===== src/rtl/jogo_pkg.sv =====
// ============================================================================
// jogo_pkg : state codes, player encoding and timeout default for the
//            ultimate tic-tac-toe control unit.
// Rev 1.0
// ============================================================================
`default_nettype none
`timescale 1ns/1ps

package jogo_pkg;

    localparam logic [3:0] c_ST_INICIAL        = 4'd0;
    localparam logic [3:0] c_ST_PREPARACAO     = 4'd1;
    localparam logic [3:0] c_ST_ESPERA_MACRO   = 4'd2;
    localparam logic [3:0] c_ST_REGISTRA_MACRO = 4'd3;
    localparam logic [3:0] c_ST_ESPERA_MICRO   = 4'd4;
    localparam logic [3:0] c_ST_REGISTRA_MICRO = 4'd5;
    localparam logic [3:0] c_ST_VERIFICA       = 4'd6;
    localparam logic [3:0] c_ST_DECIDE         = 4'd7;
    localparam logic [3:0] c_ST_ATUALIZA_MACRO = 4'd8;
    localparam logic [3:0] c_ST_FIM            = 4'd9;
    localparam logic [3:0] c_ST_TIMEOUT        = 4'd10;

    localparam int TIMEOUT_CICLOS = 5000;

    localparam logic JOGADOR_X = 1'b0;
    localparam logic JOGADOR_O = 1'b1;

    typedef enum logic [3:0] {
        INICIAL        = c_ST_INICIAL,
        PREPARACAO     = c_ST_PREPARACAO,
        ESPERA_MACRO   = c_ST_ESPERA_MACRO,
        REGISTRA_MACRO = c_ST_REGISTRA_MACRO,
        ESPERA_MICRO   = c_ST_ESPERA_MICRO,
        REGISTRA_MICRO = c_ST_REGISTRA_MICRO,
        VERIFICA       = c_ST_VERIFICA,
        DECIDE         = c_ST_DECIDE,
        ATUALIZA_MACRO = c_ST_ATUALIZA_MACRO,
        FIM            = c_ST_FIM,
        TIMEOUT        = c_ST_TIMEOUT
    } estado_t;

endpackage

`default_nettype wire


===== src/rtl/unidade_controle_jogo_if.sv =====
// ============================================================================
// unidade_controle_jogo_if : status inputs and strobe/select outputs between
//                            the game datapath and its control unit.
// Rev 1.0
// ============================================================================
`default_nettype none
`timescale 1ns/1ps

interface unidade_controle_jogo_if;

    logic       jogar;
    logic       tem_jogada;
    logic       escolhe_macro;
    logic       fim_jogo;
    logic       zeraEdge;
    logic       zeraR_micro;
    logic       zeraR_macro;
    logic       registraR_micro;
    logic       registraR_macro;
    logic       sinal_macro;
    logic       jogador;
    logic       pronto;
    logic       timeout;
    logic [3:0] db_estado;

    // Datapath / stimulus side
    modport master (
        output jogar, tem_jogada, escolhe_macro, fim_jogo,
        input  zeraEdge, zeraR_micro, zeraR_macro, registraR_micro,
               registraR_macro, sinal_macro, jogador, pronto, timeout,
               db_estado
    );

    // Control unit side
    modport slave (
        input  jogar, tem_jogada, escolhe_macro, fim_jogo,
        output zeraEdge, zeraR_micro, zeraR_macro, registraR_micro,
               registraR_macro, sinal_macro, jogador, pronto, timeout,
               db_estado
    );

endinterface

`default_nettype wire


===== src/rtl/contador_timeout.sv =====
// ============================================================================
// contador_timeout : idle-cycle counter with clear, enable and terminal count
//                    (terminal value CICLOS-1).
// Rev 1.0
// ============================================================================
`default_nettype none
`timescale 1ns/1ps

module contador_timeout #(
    parameter int CICLOS = 8
) (
    input  wire logic clk,
    input  wire logic rst,
    input  wire logic i_clr,
    input  wire logic i_en,
    output logic      o_fim
);

    localparam int                c_LARG     = (CICLOS > 2) ? $clog2(CICLOS) : 1;
    localparam logic [c_LARG-1:0] c_TERMINAL = c_LARG'(CICLOS - 1);

    logic [c_LARG-1:0] r_cnt;

    always_ff @(posedge clk) begin
        if (rst || i_clr) begin
            r_cnt <= '0;
        end else if (i_en) begin
            r_cnt <= r_cnt + 1'b1;
        end
    end

    assign o_fim = (r_cnt == c_TERMINAL);

endmodule

`default_nettype wire


===== src/rtl/unidade_controle_jogo.sv =====
// ============================================================================
// unidade_controle_jogo : Moore control unit for the ultimate tic-tac-toe
//                         datapath. Optional wait-state timeout: JOGADA_TIMEOUT_EN.
// Rev 1.0
// ============================================================================
`default_nettype none
`timescale 1ns/1ps

module unidade_controle_jogo
    import jogo_pkg::*;
#(
    parameter int TIMEOUT_CICLOS = jogo_pkg::TIMEOUT_CICLOS
) (
    input  wire logic              clock,
    input  wire logic              reset,
    unidade_controle_jogo_if.slave sinais
);

    estado_t r_estado;
    estado_t w_prox;
    logic    r_jogador;
    logic    w_fim_espera;
    logic    w_em_espera;

    assign w_em_espera = (r_estado == ESPERA_MACRO) || (r_estado == ESPERA_MICRO);

`ifdef JOGADA_TIMEOUT_EN
    logic w_clr_cnt;

    // Counter restarts on any state change so each wait gets a full budget
    assign w_clr_cnt = !w_em_espera || (w_prox != r_estado);

    contador_timeout #(
        .CICLOS (TIMEOUT_CICLOS)
    ) u_contador_timeout (
        .clk   (clock),
        .rst   (reset),
        .i_clr (w_clr_cnt),
        .i_en  (w_em_espera),
        .o_fim (w_fim_espera)
    );
`else
    assign w_fim_espera = 1'b0;
`endif

    always_ff @(posedge clock) begin
        if (reset) begin
            r_estado <= INICIAL;
        end else begin
            r_estado <= w_prox;
        end
    end

    always_comb begin
        w_prox = r_estado;
        case (r_estado)
            INICIAL, FIM, TIMEOUT: begin
                if (sinais.jogar) w_prox = PREPARACAO;
            end
            PREPARACAO:     w_prox = ESPERA_MACRO;
            ESPERA_MACRO: begin
                if (sinais.tem_jogada)  w_prox = REGISTRA_MACRO;
                else if (w_fim_espera)  w_prox = TIMEOUT;
            end
            REGISTRA_MACRO: w_prox = ESPERA_MICRO;
            ESPERA_MICRO: begin
                if (sinais.tem_jogada)  w_prox = REGISTRA_MICRO;
                else if (w_fim_espera)  w_prox = TIMEOUT;
            end
            REGISTRA_MICRO: w_prox = VERIFICA;
            VERIFICA:       w_prox = DECIDE;
            DECIDE: begin
                if (sinais.fim_jogo)           w_prox = FIM;
                else if (sinais.escolhe_macro) w_prox = ESPERA_MACRO;
                else                           w_prox = ATUALIZA_MACRO;
            end
            ATUALIZA_MACRO: w_prox = ESPERA_MICRO;
            default:        w_prox = INICIAL;
        endcase
    end

    // On game over the player is held so it names the last mover
    always_ff @(posedge clock) begin
        if (reset || (r_estado == PREPARACAO)) begin
            r_jogador <= JOGADOR_X;
        end else if ((r_estado == DECIDE) && !sinais.fim_jogo) begin
            r_jogador <= ~r_jogador;
        end
    end

    always_comb begin
        sinais.zeraEdge        = 1'b0;
        sinais.zeraR_micro     = 1'b0;
        sinais.zeraR_macro     = 1'b0;
        sinais.registraR_micro = 1'b0;
        sinais.registraR_macro = 1'b0;
        sinais.sinal_macro     = 1'b0;
        sinais.pronto          = 1'b0;
        case (r_estado)
            PREPARACAO: begin
                sinais.zeraEdge    = 1'b1;
                sinais.zeraR_micro = 1'b1;
                sinais.zeraR_macro = 1'b1;
            end
            REGISTRA_MACRO: begin
                sinais.registraR_macro = 1'b1;
                sinais.sinal_macro     = 1'b1;
            end
            REGISTRA_MICRO: sinais.registraR_micro = 1'b1;
            ATUALIZA_MACRO: sinais.registraR_macro = 1'b1;
            FIM:            sinais.pronto          = 1'b1;
            default: ;
        endcase
    end

`ifdef JOGADA_TIMEOUT_EN
    assign sinais.timeout = (r_estado == TIMEOUT);
`else
    assign sinais.timeout = 1'b0;
`endif

    assign sinais.jogador   = r_jogador;
    assign sinais.db_estado = r_estado;

endmodule

`default_nettype wire


===== src/flat_wrapper.sv =====
// flat-port wrapper written by rule: the top's interface ports become plain ports
module unidade_controle_jogo_flat import jogo_pkg::*;
#(
    parameter int TIMEOUT_CICLOS = jogo_pkg::TIMEOUT_CICLOS
)
  (clock, reset, sinais_jogar, sinais_tem_jogada, sinais_escolhe_macro, sinais_fim_jogo, sinais_zeraEdge, sinais_zeraR_micro, sinais_zeraR_macro, sinais_registraR_micro, sinais_registraR_macro, sinais_sinal_macro, sinais_jogador, sinais_pronto, sinais_timeout, sinais_db_estado);
  unidade_controle_jogo_if sinais_i ();
  input  wire logic clock;
  input  wire logic reset;
  input wire logic [$bits(sinais_i.jogar)-1:0] sinais_jogar;
  input wire logic [$bits(sinais_i.tem_jogada)-1:0] sinais_tem_jogada;
  input wire logic [$bits(sinais_i.escolhe_macro)-1:0] sinais_escolhe_macro;
  input wire logic [$bits(sinais_i.fim_jogo)-1:0] sinais_fim_jogo;
  output wire logic [$bits(sinais_i.zeraEdge)-1:0] sinais_zeraEdge;
  output wire logic [$bits(sinais_i.zeraR_micro)-1:0] sinais_zeraR_micro;
  output wire logic [$bits(sinais_i.zeraR_macro)-1:0] sinais_zeraR_macro;
  output wire logic [$bits(sinais_i.registraR_micro)-1:0] sinais_registraR_micro;
  output wire logic [$bits(sinais_i.registraR_macro)-1:0] sinais_registraR_macro;
  output wire logic [$bits(sinais_i.sinal_macro)-1:0] sinais_sinal_macro;
  output wire logic [$bits(sinais_i.jogador)-1:0] sinais_jogador;
  output wire logic [$bits(sinais_i.pronto)-1:0] sinais_pronto;
  output wire logic [$bits(sinais_i.timeout)-1:0] sinais_timeout;
  output wire logic [$bits(sinais_i.db_estado)-1:0] sinais_db_estado;
  assign sinais_i.jogar = sinais_jogar;
  assign sinais_i.tem_jogada = sinais_tem_jogada;
  assign sinais_i.escolhe_macro = sinais_escolhe_macro;
  assign sinais_i.fim_jogo = sinais_fim_jogo;
  assign sinais_zeraEdge = sinais_i.zeraEdge;
  assign sinais_zeraR_micro = sinais_i.zeraR_micro;
  assign sinais_zeraR_macro = sinais_i.zeraR_macro;
  assign sinais_registraR_micro = sinais_i.registraR_micro;
  assign sinais_registraR_macro = sinais_i.registraR_macro;
  assign sinais_sinal_macro = sinais_i.sinal_macro;
  assign sinais_jogador = sinais_i.jogador;
  assign sinais_pronto = sinais_i.pronto;
  assign sinais_timeout = sinais_i.timeout;
  assign sinais_db_estado = sinais_i.db_estado;
  unidade_controle_jogo #(.TIMEOUT_CICLOS(TIMEOUT_CICLOS)) u_core (.clock(clock), .reset(reset), .sinais(sinais_i));
endmodule

===== config.mk =====
export PLATFORM = ihp-sg13g2
export DESIGN_NAME = unidade_controle_jogo_flat
export DESIGN_NICKNAME = d
export VERILOG_FILES = /design/src/rtl/jogo_pkg.sv /design/src/rtl/unidade_controle_jogo_if.sv /design/src/rtl/contador_timeout.sv /design/src/rtl/unidade_controle_jogo.sv /design/src/flat_wrapper.sv
export SDC_FILE = /design/constraint.sdc
export NUM_CORES = 1
export LEC_CHECK = 0
export BUFFER_PORTS_ARGS = -buffer_cell sg13g2_buf_4
export CAP_MARGIN = 10
export CORE_AREA = 25 25 88 91
export DETAILED_ROUTE_END_ITERATION = 16
export DIE_AREA = 0 0 113 116
export HOLD_SLACK_MARGIN = 0.08
export PLACE_DENSITY = 0.41
export REMOVE_ABC_BUFFERS = 1
export SYNTH_ARGS = -nofsm -noshare
export SYNTH_HDL_FRONTEND = slang
export SYNTH_SLANG_ARGS = --single-unit

===== constraint.sdc =====
create_clock -name clock -period 1 [get_ports clock]
set_input_delay 0.05 -clock clock [delete_from_list [all_inputs] [get_ports clock]]
set_output_delay 0.05 -clock clock [all_outputs]
set_load 0.005 [all_outputs]

Word-level counts from Yosys, hierarchy flattened:

Index checks and enable logic that the tools add are counted.

* logic and storage cells: 34
* output and inout bits: 13
* flip-flop bits (word level): 5
* input bits: 6

* reduce and logical (&&, ||, !) cells: 7
* mux-type cells: 11
* eq/ne operators: 13
* bitwise gates (word level): 1

Operators by type and width (number)
* 4-bit case mux with 8 select lines: 1
* 4-bit two-way mux: 5
* 4-bit by 3-bit equality test with 1-bit output, second input constant: 4
* 4-bit equality test, second input constant: 3
* 4-bit by 2-bit equality test with 1-bit output, second input constant: 2
* 2-bit inequality test, second input constant: 3
* 1-bit two-way mux: 5
* 4-bit by 1-bit equality test with 1-bit output, second input constant: 1
* 4-bit zero test: 1
* 3-bit AND reduction: 1
* 3-bit OR reduction: 1
* 2-bit OR reduction: 1
* 1-bit logical AND: 1
* 1-bit zero test: 1
* 1-bit logical OR: 1
* 1-bit NOT: 1

Depth between registers and ports, before layout:

Gate-level depths: netlist of run 1.

* word-level depth: 4
* mapped depth: 5
* gate-level depth less buffers: 4

Worst setup path after synthesis of run 1:

No wires, ideal clock.

* kind: reg-to-reg
* start: register u_core.r_estado[3] (netlist: u_core.sinais.db_estado[3])
* end: register u_core.r_estado[1] (netlist: u_core.sinais.db_estado[1])
* data arrival time: 696 ps
* library setup time: 138 ps
* setup slack: 166 ps
* cell stages (with the launch flop): 6
* data required time: 862 ps
* path buffers: 1
* clock period less this slack: 834 ps
* path through: dfrbpq_1 > buf_8 > mux2_1 > nor3_2 > o21ai_1 > a221oi_1

* cells in the longest elaborated chain, start to end: 4
* elaborated cells between the ends (all ways): 18
* those cells by class: 13 x eq/ne; 1 x mux; 4 x reduce/logical

RTL lines
* from (decl): line unidade_controle_jogo.sv:19 `estado_t r_estado;`
* from (signal assigned): line unidade_controle_jogo.sv:50 `r_estado <= w_prox;`
* 4-bit equality test / 4-bit zero test (equally long branches): line unidade_controle_jogo.sv:56 `case (r_estado)`
* 3-bit OR reduction: line unidade_controle_jogo.sv:56
* 2-bit inequality test (no source line)
* 3-bit AND reduction (no source line)

Several ways; a longest one is shown, not always the timed one.
A chain may end at the register's enable or synchronous reset.

Worst setup path in the final report of run 1:

* start: register u_core.r_estado[3] (netlist: u_core.sinais.db_estado[3])
* end: output port sinais_registraR_macro

* cells in the longest elaborated chain, start to end: 3
* elaborated cells between the ends (all ways): 4
* those cells by class: 2 x eq/ne; 1 x mux; 1 x reduce/logical

RTL lines
* 4-bit equality test / 4-bit by 2-bit equality test with 1-bit output (equally long branches): line unidade_controle_jogo.sv:99 `case (r_estado)`
* 2-bit OR reduction (no source line) *
* 1-bit two-way mux *: line unidade_controle_jogo.sv:99
* to (decl): line flat_wrapper.sv:18 `output wire logic [$bits(sinais_i.registraR_macro)-1:0] sinais_registraR_macro;`

Every way passes the cells marked *; elsewhere a longest branch is shown, timed or not.

==> results.txt, run 1 <==
Run status: finished clean
Fill count: 282
Initial antenna violation count: 0
Initial core utilization: 22.0%
Unrepaired setup endpoints after global routing: yes
# DRC: 0
Number of CTS-inserted buffers: 3
Die Area: 0.0131 mm²
Most common cell after layout, fill and taps aside: sg13g2_buf_4
Clock latency reported for the late side of the worst-skew pair: 150 ps
Critical path data required time: 950 ps
Placed cell count: 90
All-layer global routing usage: 2.54%
Clock tree root buffer cell: sg13g2_buf_2
Post-route fraction of the period consumed by the critical path: 93.7%
Post-route cell area: 0.00121 mm²
Sum of Metal3 wire segment lengths after detailed routing: 1010 µm
Class of the worst hold path: primary input to register
Top-level I/O count: 19
Post-route ant nets: 0
Buffer count from post-CTS setup fixing: 0
Num Clock Sinks: 5
Count of input and output buffers: 17
Drt pass-1 iters: 4
Number of diodes added for antenna fixing: 0
Area of the placeable core: 0.00401 mm²
First-pass GRT wire length: 3630 µm
Number of flip-flops and latches in the synthesized netlist: 5
Standby leakage power: 181 nW
Leftover overflow at the end of global routing: 0
Tapcells: 0
Max-slew headroom: 94.1%
Via count of the routed design: 513
Vias in the first global route: 581
Worst vdd rail ir drop: 0.00520 V
Final Max Tran Viols: 0
Launching element type of the critical path: register
Maximum fanout count along the critical path: 8
Most used cells in the layout excluding fill and tap cells: sg13g2_buf_4 (18), sg13g2_nor2_1 (7), sg13g2_a21oi_1 (6), sg13g2_o21ai_1 (6), sg13g2_buf_2 (6)
Horizontal die dimension: 113 µm
MaxCap Viol Count: 0
Netlist cell types: 27
Fin Setup TNS: 0 ps
Cell area reported after detailed placement: 0.00113 mm²
Number of hold-slack violations in the final timing report: 0
Ratio of routed vias to standard cells: 5.40
Metal2 WL: 1170 µm
Measured slew at the worst slew-check pin: 148 ps
Post-synthesis cell type with the largest combined area: sg13g2_dfrbpq_1
Fraction of synthesized cell area taken by the top area cell type: 27.7%
Post-synthesis sequential area ratio: 27.7%
Row count: 17
Number of nets at the end of the flow: 102
Post-synthesis cell count: 67
Clock Skews: 8.99 ps
Maximum number of pins on one net before global-route repair: 9
Number of warnings printed during yosys synthesis: 1
Longest Clk Path Bufs: 2
Area taken by flip-flops and latches: 249 µm²
Initial DRC Count: 46
Worst setup path class: register to primary output
Placed wire-length estimate after detailed placement: 1850 µm
H-tree depth reported by CTS: 1
Multi-input combinational cell area: 512 µm²
Layout overhead on the synthesized area: 36.8%
Cell area after synthesis: 884 µm²
Power per unit of standard cell area: 893 mW/mm²
Vert. Die Dim: 116 µm
Endpoint type of the worst setup path: primary output
Total Routed Length: 2190 µm
Data arrival at the endpoint of the critical path: 890 ps
Fraction of final layout cells with drive strength greater than 1: 37.9%
Time the final worst path needs with I/O delays and setup: 937 ps
Syn Area/Cell: 13.2 µm²
CTS clock-pin slew for the worst setup and hold paths: 50 ps
Clock tree from TritonCTS: done
Maximum clock frequency: 1070 MHz
Cells taking the most area after synthesis: sg13g2_dfrbpq_1 (28%), sg13g2_buf_8 (8.0%), sg13g2_nor3_1 (7.2%), sg13g2_nor2_1 (6.6%), sg13g2_a21oi_1 (6.2%)
Fin cells: 95
Final GP Congestion: 0.509
Routed wire length per instance: 23.1 µm
Detail Route Metal4 WL: 12 µm
Pins over their fanout limit: 0
Count of final setup violators: 0
Post-synth top flop: sg13g2_dfrbpq_1
-- cells by family (layout without fill, tap and decap cells) --
logic type,Yosys count,count (layout),synth area share [%]
AND/OR/NAND/NOR,30,30,33.9
AO/OA/AOI/OAI,17,17,19.9
buffers and inverters,12,36,14.8
flip-flops,5,5,27.7
other,2,6,1.64
multiplexers,1,1,2.05
-- worst max-delay path, cell delays in order, from the launching register on --
cell	delay (ps)
sg13g2_dfrbpq_2	230
sg13g2_buf_2	110
sg13g2_inv_2	60
sg13g2_nor2_2	70
sg13g2_nand2_1	70
sg13g2_a21oi_1	90
sg13g2_buf_4	110
-- path summary, 6_finish.rpt --
| check | start | endpoint | slack (ps) | cells after the start |
|---|---|---|---|---|
| max reg2reg | u_core.sinais.db_estado[0] | u_core.sinais.db_estado[0] | 90 | 5 |
| min | sinais_jogar | u_core.sinais.db_estado[3] | 170 | 4 |
| max | u_core.sinais.db_estado[3] | sinais_registraR_macro | 60 | 6 |
| min reg2reg | u_core.sinais.jogador | u_core.sinais.jogador | 340 | 2 |
-- where the power goes --
part / internal, W / switching [W]
registers: 0.000343 / 0.0000451
clock network: 0.0000620 / 0.0000565
logic: 0.000301 / 0.000272
total: 0.000706 / 0.000373
-- stage by stage --
step | util (%) | setup WS, ps | total power, W | hold WS, ps
detailed placement | 28.1 | 29.2 | 0.000939 | 208
CTS | 29.4 | 0.485 | 0.00107 | 176
global route | 30.1 | -36.6 | 0.00117 | 202
finish | 30.1 | 63.0 | 0.00108 | 175
global placement | 28.1 | 46.8 | 0.000955 | 210
floorplan | - | 134 | 0.000651 | 103
-- sequential cells by signal, indices dropped and copies added (netlist names) --
| register | cells |
|---|---|
| u_core.sinais.db_estado | 4 |
| u_core.sinais.jogador | 1 |
-- per-layer routing --
| layer | vias to the layer above | global-route usage, % | share of wire [%] |
|---|---|---|---|
| Metal5 | - | 0 | 0 |
| Metal1 | 283 | - | - |
| Metal2 | 226 | 6.29 | 53 |
| Metal4 | 0 | 0 | 0.55 |
| Metal3 | 4 | 4.06 | 46 |
-- layout make-up --
cell class	count	share of cell area, %
repair buffers	27	28.2
clock inverters	1	0.450
tie cells	6	3.60
inverters	5	2.55
clock buffers	3	2.25
multi-input cells	48	42.3
flip-flops and latches	5	20.6
-- synth_stat cells, types with 2 or more instances --
cell type / number
sg13g2_a21oi_1: 6
sg13g2_a221oi_1: 3
sg13g2_buf_1: 3
sg13g2_buf_8: 3
sg13g2_dfrbpq_1: 5
sg13g2_inv_1: 4
sg13g2_nand2_1: 2
sg13g2_nand2b_1: 2
sg13g2_nand2b_2: 2
sg13g2_nor2_1: 8
sg13g2_nor2b_1: 2
sg13g2_nor3_1: 7
sg13g2_o21ai_1: 6
-- what timing repair did --
action,in CTS,in global routing
hold buffers,1,0
gates resized for setup,2,7
endpoints found under the hold margin,5,0
cloned,0,0
setup endpoints to repair,1,6
(Power assumes the default switching activity.)
==> run 2: changes to the inputs <==
CORE_AREA = 22 22 85 88   (was 25 25 88 91)
DIE_AREA = 0 0 107 110   (was 0 0 113 116)
==> run 2 against run 1 <==
Clock skew is 5.1 ps lower. Non-clock buffer count is 1 higher. Clock-buffer cell count stayed put. Largest cell class unchanged. Largest power group unchanged. Die area is 10% lower.
==> results.txt, run 2 (synthesis gave the netlist of run 1 again) <==
Largest delay share family, worst path: buffers and inverters (unchanged)
First-pass GRT wire length: 3410 µm (was 3630 µm)
Number of diodes added for antenna fixing: 0 (unchanged)
Multi-input combinational cell area: 508 µm² (was 512 µm²)
Buffer count from post-CTS setup fixing: 0 (unchanged)
H-tree depth reported by CTS: 1 (unchanged)
Number of nets at the end of the flow: 103 (was 102)
Post-route fraction of the period consumed by the critical path: 91.2% (was 93.7%)
Total Routed Length: 2230 µm (was 2190 µm)
Worst setup slack for register-to-register paths: 100 ps (was 90 ps)
Time the final worst path needs with I/O delays and setup: 912 ps (was 937 ps)
Endpoint type of the worst setup path: primary output (unchanged)
Clock latency reported for the late side of the worst-skew pair: 140 ps (was 150 ps)
WP buf/inv: 3 (unchanged)
Setup crit start: u_core.sinais.db_estado[3] (unchanged)
Initial antenna violation count: 0 (unchanged)
Final Max Tran Viols: 0 (unchanged)
Leftover overflow at the end of global routing: 0 (unchanged)
Unrepaired setup endpoints after global routing: no (was yes)
CTS clock-pin slew for the worst setup and hold paths: 40 ps (was 50 ps)
Die Area: 0.0118 mm² (was 0.0131 mm²)
Launch instance of the worst min-delay path: sinais_jogar (unchanged)
Fin cells: 96 (was 95)
Maximum fanout count along the critical path: 6 (was 8)
All-layer global routing usage: 2.74% (was 2.54%)
# DRC: 0 (unchanged)
Number of CTS-inserted buffers: 3 (unchanged)
Count of input and output buffers: 17 (unchanged)
Critical path's slowest cell: sg13g2_dfrbpq_2 (unchanged)
Power per unit of standard cell area: 895 mW/mm² (was 893 mW/mm²)
Longest Clk Path Bufs: 2 (unchanged)
Launching element type of the critical path: register (unchanged)
R2r startpoint: u_core.sinais.db_estado[3] (was u_core.sinais.db_estado[0])
Clock tree root buffer cell: sg13g2_buf_2 (unchanged)
Count of final setup violators: 0 (unchanged)
Clock Skews: 3.89 ps (was 8.99 ps)
Highest cell delay on the worst timing path: 220 ps (was 230 ps)
Layout overhead on the synthesized area: 36.6% (was 36.8%)
Number of hold-slack violations in the final timing report: 0 (unchanged)
Initial DRC Count: 42 (was 46)
Placed wire-length estimate after detailed placement: 1830 µm (was 1850 µm)
Area taken by flip-flops and latches: 250 µm² (was 249 µm²)
Clock tree from TritonCTS: done (unchanged)
Initial core utilization: 21.9% (was 22.0%)
Maximum clock frequency: 1100 MHz (was 1070 MHz)
Horizontal die dimension: 107 µm (was 113 µm)
Vert. Die Dim: 110 µm (was 116 µm)
Tapcells: 0 (unchanged)
Via count of the routed design: 519 (was 513)
Ratio of routed vias to standard cells: 5.41 (was 5.40)
Critical path data required time: 950 ps (about the same)
Worst vdd rail ir drop: 0.00349 V (was 0.00520 V)
Class of the worst hold path: primary input to register (unchanged)
Crit-path cells: buf_2 > inv_2 > nor2_2 > nand2_2 > a21oi_1 > buf_4 (was buf_2 > inv_2 > nor2_2 > nand2_1 > a21oi_1 > buf_4)
Fill count: 284 (was 282)
MaxCap Viol Count: 0 (unchanged)
Data arrival at the endpoint of the critical path: 860 ps (was 890 ps)
Measured slew at the worst slew-check pin: 156 ps (was 148 ps)
Row count: 17 (unchanged)
Num Clock Sinks: 5 (unchanged)
Max-slew headroom: 93.8% (was 94.1%)
Routed wire length per instance: 23.2 µm (was 23.1 µm)
Post-route ant nets: 0 (unchanged)
Fin Setup TNS: 0 ps (unchanged)
Vias in the first global route: 554 (was 581)
Top-level I/O count: 19 (unchanged)
Area of the placeable core: 0.00404 mm² (was 0.00401 mm²)
Maximum number of pins on one net before global-route repair: 9 (unchanged)
Worst setup path class: register to primary output (unchanged)
Largest register FFs: 4 (unchanged)
Fraction of final layout cells with drive strength greater than 1: 37.5% (was 37.9%)
Run status: finished clean (unchanged)
Drt pass-1 iters: 4 (unchanged)
Pins over their fanout limit: 0 (unchanged)
Final GP Congestion: 0.466 (was 0.509)
Most used cells in the layout excluding fill and tap cells: sg13g2_buf_4 (17), sg13g2_nor2_1 (7), sg13g2_buf_1 (7) (was sg13g2_buf_4 (18), sg13g2_nor2_1 (7), sg13g2_a21oi_1 (6), sg13g2_o21ai_1 (6), sg13g2_buf_2 (6))
Standby leakage power: 183 nW (was 181 nW)
Placed cell count: 91 (was 90)
Most common cell after layout, fill and taps aside: sg13g2_buf_4 (unchanged)
## run 2: cell count changes in the layout (fill, tap and decap cells not counted), sizes merged
cell / before / now
buf: 29 / 30
## run 2: timing repair
action,in CTS,in global routing
endpoints found under the setup margin,4,2
resized for setup,3,6
hold endpoints to repair,5,0
hold buffers,1,0
## run 2: metrics by stage
stage	total power [W]	worst slack [ps]	instance area, µm²	utilization, %	hold slack (ps)
after floorplan	0.000651	134	811	-	103
after global placement	0.000953	85.7	1130	28.0	208
after detailed placement	0.000941	65.9	1130	28.0	204
after CTS	0.00107	22.3	1190	29.5	185
after global routing	0.00117	4.05	1210	29.9	204
final	0.00108	88.3	1210	29.9	189
## run 2: final timing paths
path | endpoint | depth (start not counted)
worst max-delay path | sinais_registraR_macro | 6
worst min-delay path | u_core.sinais.db_estado[3] | 4
worst max register to register | u_core.sinais.db_estado[1] | 5
worst min register to register | u_core.sinais.jogador | 2
## run 2: area by class of cell
cell class	count	share of cell area [%]
inverters	5	2.56
clock buffers	3	2.26
flip-flops and latches	5	20.8
repair buffers	28	28.3
clock inverters	1	0.451
multi-input cells	48	42.1
tie cells	6	3.61
## run 2: layer usage
layer	GRT usage (%)	up-vias	wire length (µm)	part of all wire, %
Metal1	-	285	-	-
Metal3	4.62	4	1080	49
Metal4	0	0	19	0.85
Metal5	0	-	0	0
Metal2	6.54	230	1130	50
## run 2: where the power goes
group	total, W	internal, W	switching (W)
sequential	0.000402	0.000347	0.0000551
combinational	0.000565	0.000294	0.000270
clock	0.000114	0.0000618	0.0000520
total	0.00108	0.000703	0.000377
## run 2: worst min-delay path, cell delays in order
cell and delay [ps]:
sg13g2_buf_4 70, sg13g2_nor2_1 60, sg13g2_a21oi_1 80, sg13g2_nor3_1 40
==> run 3: changes to the inputs <==
SETUP_SLACK_MARGIN = 0.1   (was default)
clock period = 0.85 ns   (was 1 ns; I/O delays follow)
==> run 3 against run 2 <==
Core utilization increased by 8.6 points. Critical path depth shrank 1. Routed wire length grew 14%. Clock-buffer cell count unchanged. Sequential share of layout area down 4.5 points. Final cell count is 28% higher. Power increased by 49%. Worst setup slack worse by 150 ps. Largest cell class is now non-clock buffers. The run now ends with setup timing unresolved.
==> results.txt, run 3 (synthesis gave the netlist of run 1 again) <==
Run status: finished, violations left (was finished clean)
Violations in the final reports: setup timing
Post-route cell area: 0.00155 mm² (was 0.00121 mm²)
Initial antenna violation count: 0 (unchanged)
Row count: 17 (unchanged)
Most common cell after layout, fill and taps aside: sg13g2_buf_1 (was sg13g2_buf_4)
Final Max Tran Viols: 0 (unchanged)
Pins over their fanout limit: 0 (unchanged)
All-layer global routing usage: 3.09% (was 2.74%)
Placement Setup Slack: -31.5 ps (was 65.9 ps)
Final GP Congestion: 0.466 (about the same)
Largest register FFs: 4 (unchanged)
Number of diodes added for antenna fixing: 0 (unchanged)
Critical path's slowest cell: sg13g2_dfrbpq_2 (unchanged)
CTS clock-pin slew for the worst setup and hold paths: 40 ps (about the same)
Critical path data required time: 850 ps (was 950 ps)
Standby leakage power: 164 nW (was 183 nW)
Fill count: 282 (was 284)
Unrepaired setup endpoints after global routing: yes (was no)
First-pass GRT wire length: 3880 µm (was 3410 µm)
Horizontal die dimension: 107 µm (unchanged)
Maximum number of pins on one net before global-route repair: 9 (unchanged)
Num Clock Sinks: 5 (unchanged)
Cell area reported after detailed placement: 0.00125 mm² (was 0.00113 mm²)
Launching element type of the critical path: register (unchanged)
Vert. Die Dim: 110 µm (unchanged)
Post-route ant nets: 0 (unchanged)
Maximum clock frequency: 1100 MHz
Clock tree root buffer cell: sg13g2_buf_2 (unchanged)
Measured slew at the worst slew-check pin: 147 ps (was 156 ps)
Routed wire length per instance: 20.7 µm (was 23.2 µm)
Total Routed Length: 2550 µm (was 2230 µm)
Data arrival at the endpoint of the critical path: 910 ps (was 860 ps)
WP buf/inv: 1 (was 3)
Worst hold margin: 183 ps (was 189 ps)
Worst setup path class: register to register (was register to primary output)
Power per unit of standard cell area: 1040 mW/mm² (was 895 mW/mm²)
Longest Clk Path Bufs: 2 (unchanged)
Initial core utilization: 21.9% (unchanged)
Crit-path cells: buf_4 > mux2_1 > nor3_1 > or3_1 > a221oi_1 (was buf_2 > inv_2 > nor2_2 > nand2_2 > a21oi_1 > buf_4)
Time the final worst path needs with I/O delays and setup: 908 ps
Max-slew headroom: 94.1% (was 93.8%)
Most used cells in the layout excluding fill and tap cells: sg13g2_buf_1 (21), sg13g2_buf_4 (16), sg13g2_buf_2 (15), sg13g2_o21ai_1 (6) (was sg13g2_buf_4 (17), sg13g2_nor2_1 (7), sg13g2_buf_1 (7))
Drt pass-1 iters: 4 (unchanged)
Number of hold-slack violations in the final timing report: 0 (unchanged)
Tapcells: 0 (unchanged)
Switching power share of the total: 34.4% (was 34.9%)
Number of CTS-inserted buffers: 3 (unchanged)
Internal portion of total power: 0.00106 W (was 0.000703 W)
Leftover overflow at the end of global routing: 0 (unchanged)
Count of final setup violators: 6 (was 0)
Initial DRC Count: 45 (was 42)
H-tree depth reported by CTS: 1 (unchanged)
Fraction of final layout cells with drive strength greater than 1: 48.8% (was 37.5%)
Via count of the routed design: 618 (was 519)
# DRC: 0 (unchanged)
Layout overhead on the synthesized area: 76.0% (was 36.6%)
Area of the placeable core: 0.00404 mm² (unchanged)
Maximum fanout count along the critical path: 5 (was 6)
Clock share of power: 8.5% (was 10.6%)
Top-level I/O count: 19 (unchanged)
Fin Setup TNS: -137 ps (was 0 ps)
Clock tree from TritonCTS: done (unchanged)
Number of nets at the end of the flow: 130 (was 103)
Share of power burned in registers: 29.5% (was 37.2%)
Class of the worst hold path: primary input to register (unchanged)
Worst setup slack for register-to-register paths: -60 ps (was 100 ps)
Ratio of routed vias to standard cells: 5.02 (was 5.41)
Die Area: 0.0118 mm² (unchanged)
Vias in the first global route: 673 (was 554)
Placed wire-length estimate after detailed placement: 1950 µm (was 1830 µm)
Clock Skews: 6.66 ps (was 3.89 ps)
Largest delay share family, worst path: simple AND/OR/NAND/NOR gates (was buffers and inverters)
Highest cell delay on the worst timing path: 210 ps (was 220 ps)
Endpoint type of the worst setup path: register (was primary output)
Worst vdd rail ir drop: 0.00746 V (was 0.00349 V)
Count of input and output buffers: 17 (unchanged)
Logic gate share of total power: 62.0% (was 52.3%)
MaxCap Viol Count: 0 (unchanged)
Post-route fraction of the period consumed by the critical path: 107%
Clock latency reported for the late side of the worst-skew pair: 150 ps (was 140 ps)
Net Switching: 0.000554 W (was 0.000377 W)
Least setup slack across all paths after layout: -58.1 ps (was 88.3 ps)
-- run 3: repair_timing --
item	CTS	global route
setup buffers	9	4
endpoints found under the setup margin	12	12
gates resized for setup	19	15
hold buffers	1	0
endpoints found under the hold margin	5	0
pin swaps	6	8
-- run 3: cell type report --
class	count	area (µm²)	share of cell area, %
clock buffers	3	27.2	1.75
clock inverters	1	5.44	0.350
inverters	5	43.5	2.80
multi-input cells	48	555	35.7
flip-flops and latches	5	252	16.2
tie cells	6	43.5	2.80
repair buffers	55	628	40.4
-- run 3: final timing paths --
| kind | cells past startpoint | endpoint | startpoint |
|---|---|---|---|
| setup reg to reg | 5 | u_core.sinais.db_estado[0] | u_core.sinais.db_estado[3] |
| hold / removal | 4 | u_core.sinais.jogador | sinais_fim_jogo |
| setup / recovery | 5 | u_core.sinais.db_estado[0] | u_core.sinais.db_estado[3] |
| hold reg to reg | 2 | u_core.sinais.jogador | u_core.sinais.jogador |
-- run 3: worst register-to-register path: stages, from the launching register on --
cell             delay, ps
sg13g2_dfrbpq_2        210
sg13g2_buf_4            80
sg13g2_mux2_1          150
sg13g2_nor3_1           50
sg13g2_or3_1           160
sg13g2_a221oi_1        120
-- run 3: power groups by stage --
stage          logic (W)  registers, W  clock network (W)
2_1_floorplan   0.000276      0.000490                  0
3_3_place_gp    0.000749      0.000478                  0
3_5_place_dp    0.000739      0.000475                  0
4_1_cts         0.000875      0.000472           0.000143
5_1_grt          0.00108      0.000480           0.000156
6_report        0.000999      0.000476           0.000136
-- run 3: metal layers --
metal	up-vias	track usage, %	wire length, µm
Metal1	339	-	-
Metal2	274	7.72	1410
Metal3	5	4.94	1120
Metal4	0	0	13
Metal5	-	0	0
-- run 3: stage by stage --
step | cells | utilization [%] | power, W
2_1_floorplan | 64 | - | 0.000766
3_3_place_gp | 105 | 31.0 | 0.00123
3_5_place_dp | 105 | 31.0 | 0.00121
4_1_cts | 119 | 35.7 | 0.00149
5_1_grt | 123 | 38.5 | 0.00171
6_report | 123 | 38.5 | 0.00161
